--- config.mk ---
export PLATFORM = asap7
export DESIGN_NAME = mem_access_unit
export DESIGN_NICKNAME = d
export VERILOG_FILES = /design/src/rtl/mem_pkg.sv /design/src/rtl/mem_wait_counter.sv /design/src/rtl/mem_access_unit.sv
export SDC_FILE = /design/constraint.sdc
export NUM_CORES = 1
export LEC_CHECK = 0
export BUFFER_PORTS_ARGS = -buffer_cell BUFx2_ASAP7_75t_R
export CELL_PAD_IN_SITES_DETAIL_PLACEMENT = 1
export CELL_PAD_IN_SITES_GLOBAL_PLACEMENT = 1
export CORE_MARGIN = 1.2
export CORE_UTILIZATION = 41
export CORNER = BC
export CTS_BUF_LIST = BUFx4_ASAP7_75t_R BUFx8_ASAP7_75t_R
export CTS_CLUSTER_DIAMETER = 8
export CTS_CLUSTER_SIZE = 30
export DETAILED_ROUTE_END_ITERATION = 6
export HOLD_SLACK_MARGIN = 5.0
export PLACE_DENSITY = 0.87
export SYNTH_ARGS = -nofsm -noshare
export SYNTH_HDL_FRONTEND = slang
export SYNTH_SLANG_ARGS = --single-unit
--- constraint.sdc ---
# times in ps, capacitances in fF
create_clock -name clk -period 228 [get_ports clk]
set_input_delay 34.2 -clock clk [delete_from_list [all_inputs] [get_ports clk]]
set_output_delay 34.2 -clock clk [all_outputs]
set_load 1 [all_outputs]
--- src/rtl/mem_pkg.sv ---
// Shared types and defaults for the SRAM access sequencer.
package mem_pkg;

  typedef enum logic [1:0] {
    StIdle,
    StSetup,
    StAccess,
    StHold
  } mem_state_e;

  localparam int unsigned DefaultWaitCycles = 2;
  localparam int unsigned DefaultTimeout    = 15;

  localparam logic DirRead  = 1'b0;
  localparam logic DirWrite = 1'b1;

endpackage

--- src/rtl/mem_wait_counter.sv ---
// Access-phase timing: a loadable wait down-counter followed by a ready-timeout up-counter.
module mem_wait_counter import mem_pkg::*; #(
  parameter int unsigned WAIT_CYCLES = DefaultWaitCycles,
  parameter int unsigned TIMEOUT     = DefaultTimeout
) (
  input  logic clk,
  input  logic reset,
  input  logic load,
  input  logic step,
  output logic wait_zero,
  output logic timed_out
);

  logic [3:0] wait_cnt_q;
  logic [7:0] to_cnt_q;

  assign wait_zero = (wait_cnt_q == 4'd0);
  assign timed_out = (to_cnt_q == 8'(TIMEOUT));

  // The timeout count only advances once the minimum wait has elapsed.
  always_ff @(posedge clk) begin
    if (reset) begin
      wait_cnt_q <= 4'd0;
      to_cnt_q   <= 8'd0;
    end else if (load) begin
      wait_cnt_q <= 4'(WAIT_CYCLES);
      to_cnt_q   <= 8'd0;
    end else if (step) begin
      if (!wait_zero) begin
        wait_cnt_q <= wait_cnt_q - 4'd1;
      end else if (!timed_out) begin
        to_cnt_q <= to_cnt_q + 8'd1;
      end
    end
  end

endmodule

--- src/rtl/mem_access_unit.sv ---
// Single-access sequencer driving an asynchronous SRAM port; all outputs are registered.
module mem_access_unit import mem_pkg::*; #(
  parameter int unsigned ADDR_W      = 16,
  parameter int unsigned DATA_W      = 16,
  parameter int unsigned WAIT_CYCLES = DefaultWaitCycles,
  parameter int unsigned TIMEOUT     = DefaultTimeout
) (
  input  logic              clk,
  input  logic              reset,
  input  logic [ADDR_W-1:0] addr_in,
  input  logic [DATA_W-1:0] wr_data,
  input  logic              rd_en,
  input  logic              wr_en,
  output logic              busy,
  output logic              done,
  output logic              err,
  output logic [DATA_W-1:0] rd_data,
  output logic [ADDR_W-1:0] mem_addr,
  output logic [DATA_W-1:0] mem_wdata,
  input  logic [DATA_W-1:0] mem_rdata,
  input  logic              mem_ready,
  output logic              mem_ce,
  output logic              mem_we,
  output logic              mem_oe
);

  mem_state_e state_q, state_d;
  logic       dir_q;
  logic       wait_zero, timed_out;
  logic       ready_hit, abort, cmd_start, cmd_clash;

  mem_wait_counter #(
    .WAIT_CYCLES(WAIT_CYCLES),
    .TIMEOUT    (TIMEOUT)
  ) u_wait_counter (
    .clk      (clk),
    .reset    (reset),
    .load     (state_q == StSetup),
    .step     (state_q == StAccess),
    .wait_zero(wait_zero),
    .timed_out(timed_out)
  );

  assign cmd_start = (state_q == StIdle) && (rd_en ^ wr_en);
  assign cmd_clash = (state_q == StIdle) && rd_en && wr_en;

  always_comb begin
    state_d   = state_q;
    ready_hit = 1'b0;
    abort     = 1'b0;
    unique case (state_q)
      StIdle: begin
        if (cmd_start) state_d = StSetup;
      end
      StSetup: state_d = StAccess;
      StAccess: begin
        // A ready on the final allowed cycle still completes the access.
        if (wait_zero) begin
          if (mem_ready) begin
            state_d   = StHold;
            ready_hit = 1'b1;
          end else if (timed_out) begin
            state_d = StHold;
            abort   = 1'b1;
          end
        end
      end
      StHold:  state_d = StIdle;
      default: state_d = StIdle;
    endcase
  end

  // Outputs are decoded from the next state so they line up with the registered state.
  always_ff @(posedge clk) begin
    if (reset) begin
      state_q   <= StIdle;
      dir_q     <= DirRead;
      busy      <= 1'b0;
      done      <= 1'b0;
      err       <= 1'b0;
      rd_data   <= '0;
      mem_addr  <= '0;
      mem_wdata <= '0;
      mem_ce    <= 1'b0;
      mem_we    <= 1'b0;
      mem_oe    <= 1'b0;
    end else begin
      state_q <= state_d;
      if (cmd_start) begin
        dir_q     <= wr_en ? DirWrite : DirRead;
        mem_addr  <= addr_in;
        mem_wdata <= wr_data;
      end
      if (ready_hit && (dir_q == DirRead)) begin
        rd_data <= mem_rdata;
      end
      busy   <= (state_d != StIdle);
      done   <= (state_d == StHold);
      err    <= abort || cmd_clash;
      mem_ce <= (state_d != StIdle);
      mem_we <= (state_d == StAccess) && (dir_q == DirWrite);
      mem_oe <= (state_d == StAccess) && (dir_q == DirRead);
    end
  end

endmodule

Word level (Yosys, flattened, before mapping) --
Cells that the tools add are included.
Cells by class: $add $sub $neg 2, mux-type cells 16, eq/ne operators 7, reductions and logical operators 15, bitwise logic cells 4
Operators by type and width (count):
- $mux 2 | 7
- $add 8x1->8 const B | 1
- $eq 2x2->1 const B | 4
- $eq 8x4->1 const B | 1
- $mux 1 | 8
- $pmux 2 s4 | 1
- $logic_and 1x1->1 | 6
- $logic_not 4->1 | 1
- $reduce_and 2->1 | 2
- $reduce_bool 2->1 | 2
- $sub 4x1->4 const B | 1
- $not 1->1 | 3
- $reduce_and 3->1 | 1
- $eq 2x1->1 const B | 1
- $logic_not 2->1 | 1
- $ne 2x1->1 const B | 1
- $reduce_or 2->1 | 1
- $logic_or 1x1->1 | 1
- $xor 1x1->1 | 1
Word-level totals: input bits 53, register bits after elaboration 68, logic and storage cells 57, output and inout bits 54

Longest topological paths before layout --
Gate-level depths: netlist (run 1).
depth after elaboration 7, mapped depth 7, gate-level depth less buffers 4

By module --
Synthesis (run 1) repeated with hierarchy kept, for this count alone.
Unflattened totals: cell total of the unflattened synthesis 338, area, all modules 44.163 um2
By module, submodules not included:
- mem_access_unit | sequential area each 16.330 um2, area an instance 35.254 um2, times used 1, cells each 273
- mem_wait_counter | sequential area each 3.499 um2, area an instance 8.908 um2, times used 1, cells each 65

Worst setup path before layout (run 1) --
OpenSTA, ideal clock, no wires.
path type register to register, start register u_wait_counter.to_cnt_q[0], end register err, data arrival time 169.8 ps, clock period less this slack 185.0 ps, data required time 212.7 ps, stages on the path, launching flop included 6, library setup time 15.3 ps, slack 43.0 ps, cells stage by stage DFFHQNx1 -> OR4x1 -> OR5x1 -> BUFx6f -> OA33x2 -> NOR2x2
Between the ends: cells in the longest elaborated chain, start to end 6
RTL lines:
- from (decl) | RTL line mem_wait_counter.sv:15 | logic [7:0] to_cnt_q;
- from (signal assigned) | RTL line mem_wait_counter.sv:32 | to_cnt_q <= to_cnt_q + 8'd1;
- $eq 8x4->1 | RTL line mem_wait_counter.sv:18 | assign timed_out = (to_cnt_q == 8'(TIMEOUT));
- $mux 1 | RTL line mem_access_unit.sv:62 | end else if (timed_out) begin
- $mux 1 | RTL line mem_access_unit.sv:59 | if (mem_ready) begin
- $mux 1 | RTL line mem_access_unit.sv:58 | if (wait_zero) begin
- $mux 1 | RTL line mem_access_unit.sv:51 | unique case (state_q)
- $logic_or 1x1->1 | RTL line mem_access_unit.sv:99 | err <= abort || cmd_clash;
- to (signal assigned) | RTL line mem_access_unit.sv:99
- to (decl) | RTL line mem_access_unit.sv:16 | output logic err,
Every way passes these cells. A chain may end at the register's enable or synchronous reset.

Worst setup path after layout (run 1) --
start register u_wait_counter.to_cnt_q[2], end register err
Same word-level chain as after synthesis.

==> run metrics, run 1 <==
status completed; storage element area 19.8 um^2; Final WS setup 31.4 ps; Netlist Area Pre-Place 41.9 um^2; WL/cell around 1.9 um; 1st-pass router iterations 2; Worst Reg2Reg Path Length in Cells 4; # port buffers 106; Util after Layout a little under three fifths; f_max 5.09 GHz; die width 12.5 um; Reg-to-Reg Start u_wait_counter.to_cnt_q[2]; DRC viols 0; Placed Cells 486; Tcrit/Tclk final 86.2%; Power Dens Cells ~22000 nW/um^2; yosys warns 1; Crit Reg-Reg Endpoint err; WL final 1.04 mm; Cell Count, Final, Fillers Out roughly 540; M2 wire length 379 um; post-synthesis cell count 323; routed vias/inst 6.07; TritonCTS clock tree done; worst path required time 267 ps; post-synthesis sequential area ratio a little under half; CP arrival 235 ps; crit end category flip-flop; r2r setup slk around 31 ps; # IOs 107; post-route total power ~1.2 mW; critical-path cell list OR4x1, OR5x1, OA33x2, NOR2x2; remaining antenna violation count after routing 0; Rows 36; Mean Syn Cell Area between 0.1 and 0.15 um^2; worst min path class in -> reg; GRT Resource Usage Total 7.40%; Worst setup SP type flip-flop; first-pass GRT wire length 1.48 mm; final setup TNS 0 ps; Die ar. 156 um^2; Critical Path Fanout Max 9; Distinct cells, synth 29; Worst Setup Path Type reg -> reg; synthesized net count between 300 and 400; die height 12.5 um; total gr overflow 0; Hold Fails Final Rpt 0; Slew Viols, Final 0; Clock Skew around 2.8 ps; slowest cell on the critical path OR5x1; Max rail drop VDD 6360 uV; commonest non-fill, non-tap cell in the layout BUFx2; Top Metal Used M5; CTS Sinks a little under 70; Placer Congestion approximately 0.53; final setup vio count 0; PostCTS Resize Cnt 0; Clock Latency Late Sink 46 ps; Setup Buffers After CTS 0; M4 wire len 106 um; nets@finish 512; clock buffer depth 2; Clk pin slew, worst setup/hold paths 17 ps; Vias 3253; post-place setup slack 28.9 ps; fin crit period 197 ps; RSZ-0062 raised after global routing no; H-Tree Depth 3; CTS Buf Count 9; hold path endpoint mem_addr[8]; Inserted Diodes 0; Initial Util a little over two fifths; Pleak 32.7 nW; drt initial violations 65; largest net degree at the start of global routing 51; hold-fix buffers at CTS 0; Yosys reg bits 68; Slew @ Worst Pin 73.9 ps; Critical Path Start u_wait_counter.to_cnt_q[2]; area of the multi-input gates 17.4 um^2; Hold Path Origin addr_in[8]; Rel. slew slack 76.9%; clk root buf BUFx4; Area Growth Syn to Fin 30.9%; Fillers 760; hold path cells 2; area of the core 97.6 um^2; DPL Wire Length 710 um; commonest non-fill, non-tap cells in the layout BUFx2 (140), DFFHQNx1 (68), INVx1 (63); vias in the first global route 3205; CP peak stage delay between 50 and 60 ps; max cap viols 0; layout cell share with drive strength beyond 1 48.9%; M3 routed WL between 500 and 600 um
[through the flow]
| step | hold WS (ps) | area (um^2) |
|---|---|---|
| 6_report | 6.60 | 54.8 |
| 3_5_place_dp | 42.9 | 50.7 |
| 5_1_grt | 4.76 | 54.8 |
| 3_3_place_gp | 42.3 | 50.7 |
| 4_1_cts | 5.26 | 52.3 |
| 2_1_floorplan | 40.0 | 41.9 |
[where the power goes]
group          leakage, nW  internal, mW  total [mW]  switching, mW
logic                 20.4         0.169       0.314          0.146
registers             11.1         0.532       0.574         0.0419
clock network         1.24         0.151       0.317          0.166
[critical path: cells and delay by family, from the launching register on]
| family | cells | cell delay [ps] |
|---|---|---|
| and+or+nand+nor | 3 | 97 |
| DFF | 1 | 49 |
| AOI/OAI and AO/OA | 1 | 42 |
[cells by family after synthesis]
logic type	after synthesis	synth area share [%]
compound gates	71	19.5
xor+xnor	2	0.766
buf+inv	87	11.2
flops	68	47.3
simple gates	95	21.2
[per-layer routing]
layer  vias to the layer above  global-route usage [%]
M1                        1333                       -
M2                        1687                    15.9
M3                         178                    14.1
M4                          55                    3.16
M5                           0                    3.26
M6                           0                       0
M7                           -                       0
[sequential cells by signal, indices dropped and copies added, names as in the netlist]
signal                     flops
state_q                        2
u_wait_counter.to_cnt_q        8
mem_addr                      16
u_wait_counter.wait_cnt_q      4
mem_we                         1
mem_wdata                     16
dir_q                          1
done                           1
rd_data                       16
mem_oe                         1
err                            1
mem_ce                         1
[layout make-up]
class | instances | area share (%)
Sequential cell | 68 | 36.2
Clock buffer | 12 | 2.50
Multi-Input combinational cell | 168 | 31.6
Timing Repair Buffer | 148 | 20.2
Inverter | 64 | 5.13
Clock inverter | 4 | 0.505
Tap cell | 72 | 3.83
[synthesized netlist by cell type (all sizes together)]
cell type / number / area (um^2)
OA21: 5 / 0.510
OA33: 1 / 0.146
AO21: 6 / 0.525
AND2: 1 / 0.0875
OAI21: 5 / 0.583
AND5: 2 / 0.233
NOR2: 7 / 0.671
INV: 64 / 2.81
AOI21: 3 / 0.350
NAND3: 2 / 0.321
OR5: 2 / 0.233
OAI22: 1 / 0.146
OR3: 6 / 0.569
NOR3: 1 / 0.160
AND3: 12 / 1.05
XNOR2: 2 / 0.321
OR2: 2 / 0.175
AND4: 3 / 0.306
AOI211: 1 / 0.175
NAND2: 51 / 4.46
OA211: 49 / 5.72
OR4: 6 / 0.612
BUF: 23 / 1.90
DFFHQN: 68 / 19.8
[how the worst max path moves through the flow]
stage                     slack, ps   to  depth (start not counted)
final                            31  err                          4
after global routing             28  err                          4
after CTS                        32  err                          4
after detailed placement         29  err                          4
after global placement           33  err                          4
after floorplan                  43  err                          5
Note: power is estimated with default switching activity, not from simulation.
==> run 2: changes to the inputs <==
Settings changed: CELL_PAD_IN_SITES_DETAIL_PLACEMENT 1 to default, CELL_PAD_IN_SITES_GLOBAL_PLACEMENT 1 to default, CORE_UTILIZATION 41 to 50, PLACE_DENSITY 0.87 to 0.82.
==> run 2 against run 1 <==
Against the previous run:
- cell count fell by 0.93%
- via count fell by 1.9%
- utilization rose by 11 points
- non-clock buffer count rose by 1
- sequential power barely moved
- flip-flop and latch count did not move
- setup slack got worse by 0.16 ps
- first-iteration DRC count rose by 110%
- critical path depth rose by 1
- register-to-register slack barely moved
==> run metrics, run 2 (synthesis results as in run 1) <==
slowest cell on the critical path DFFHQNx1; Vias 3190 (-1.9%); Max rail drop VDD 5590 uV (-12%); layout cell share with drive strength beyond 1 49.0% (+0.11 points); Clock Skew 2.30 ps (-0.518 ps); crit end category flip-flop; # port buffers 106 (unchanged); final setup vio count 0 (unchanged); first-pass GRT wire length 1.33 mm (-10%); storage element area 19.8 um^2 (unchanged); die height 11.6 um (-7.6%); CP peak stage delay 61 ps (+3 ps); 1st-pass router iterations 3 (+1); Clk pin slew, worst setup/hold paths 18 ps (about the same); max cap viols 0 (unchanged); Pleak 32.5 nW (-0.63%); die width 11.6 um (-7.6%); Worst Setup Path Type reg -> reg; Worst setup SP type flip-flop; CP bufs+invs 2 (+2); Area Growth Syn to Fin 30.4%; DRC viols 0 (unchanged); # IOs 107 (unchanged); clock buffer depth 2 (unchanged); Critical Path Fanout Max 32 (+23); worst min path class in -> reg; total gr overflow 0 (unchanged); clock power share 26.7% (+0.4 points); Tcrit/Tclk final 86.3% (about the same); Inserted Diodes 0 (unchanged); Psw 0.352 mW (-0.59%); post-place setup slack 30.7 ps (+1.79 ps); Final WS setup 31.3 ps (-0.160 ps); Slew @ Worst Pin 97.2 ps (+23.2 ps); Rel. slew slack 69.6% (-7.3 points); TritonCTS clock tree done; register share of total power 48.0% (+0.4 points); largest net degree at the start of global routing 51 (unchanged); area of the multi-input gates 17.4 um^2 (unchanged); critical-path cell list INVx2, OR5x1, BUFx3, NAND2x1, OA211x2; status completed; Switching Fraction 29.4% (+0.067 points); commonest non-fill, non-tap cells in the layout BUFx2 (143), DFFHQNx1 (68), INVx1 (63); WL final 853 um (-18%); worst path required time 267 ps (about the same); Cell Count, Final, Fillers Out 531 (-0.93%); Slew Viols, Final 0 (unchanged); Fillers 412 (-46%); CTS Sinks 68 (unchanged); Hold Fails Final Rpt 0 (unchanged); clk root buf BUFx4; Die ar. 133 um^2 (-15%); Clock Latency Late Sink 46 ps (about the same); PostCTS Resize Cnt 0 (unchanged); remaining antenna violation count after routing 0 (unchanged); f_max 5.08 GHz (about the same); Power Dens Cells 21900 nW/um^2 (-0.45%); RSZ-0062 raised after global routing no; commonest non-fill, non-tap cell in the layout BUFx2; routed vias/inst 6.01 (-1.0%); Initial Util 51.8% (+8.9 points); fin crit period 197 ps (+0.160 ps); Pint 0.844 mW (-0.91%); Combinational Power Share 25.3% (-0.8 points); drt initial violations 138 (+110%); Placed Cells 478 (-1.6%); DPL Wire Length 608 um (-14%); Placer Congestion 0.525 (-0.21%); area of the core 80.8 um^2 (-17%); GRT Resource Usage Total 7.52% (+0.12 points); Crit path max-delay family flip-flops; biggest regs mem_addr: 16 flops, mem_wdata: 16 flops, rd_data: 16 flops; WL/cell 1.61 um (-17%); nets@finish 513 (+0.20%); H-Tree Depth 3 (unchanged); final setup TNS 0 ps (unchanged); vias in the first global route 2946 (-8.1%); Rows 33 (-8.3%); CP arrival 236 ps (about the same); CTS Buf Count 9 (unchanged)
==> run 2: cell types whose count changed in the layout (fill, tap and decap cells not counted), sizes merged <==
cell | previous run | this run
INV | 68 | 69
==> run 2: repair_timing <==
action	in CTS	in global routing
endpoints found under the hold margin	2	36
setup buffers	0	0
hold buffers	1	36
==> run 2: per-stage QoR <==
stage | hold WS (ps) | cell area (um^2) | utilization [%] | power [mW]
after CTS | 5.32 | 52.0 | 64.3 | 1.19
final | 7.04 | 54.6 | 67.6 | 1.20
after floorplan | 40.0 | 41.9 | - | 0.797
after global routing | 5.07 | 54.6 | 67.6 | 1.23
after global placement | 42.2 | 50.2 | 62.1 | 0.874
after detailed placement | 42.6 | 50.2 | 62.1 | 0.878
==> run 2: worst paths after layout <==
check / start / to / slack, ps / cells past startpoint
worst max-delay path: state_q[0] / rd_data[13] / 31 / 5
worst min-delay path: mem_rdata[3] / rd_data[3] / 7 / 2
worst max register to register: state_q[0] / rd_data[13] / 31 / 5
worst min register to register: u_wait_counter.wait_cnt_q[3] / u_wait_counter.wait_cnt_q[3] / 43 / 1
==> run 2: cell type report <==
class	instances	share of cell area, %
clock inverter	5	0.774
sequential	68	36.3
timing repair buffer	149	20.2
inverter	64	5.15
multi-input combinational	168	31.8
clock buffer	11	2.32
tap	66	3.52
==> run 2: routing by layer <==
metal,share of wire [%],up-vias,wire length [um],track usage [%]
M1,-,1335,-,-
M2,39,1610,330,17.6
M3,45,191,386,12.8
M4,10,54,85,2.75
M5,5.7,0,49,4.12
M6,0,0,0,0
M7,0,-,0,0
==> run 2: power groups by stage <==
| stage | clock, mW | sequential, mW | combinational (mW) |
|---|---|---|---|
| floorplan | 0 | 0.582 | 0.215 |
| global placement | 0 | 0.590 | 0.284 |
| detailed placement | 0 | 0.591 | 0.288 |
| CTS | 0.323 | 0.574 | 0.290 |
| global route | 0.335 | 0.578 | 0.319 |
| finish | 0.319 | 0.574 | 0.303 |
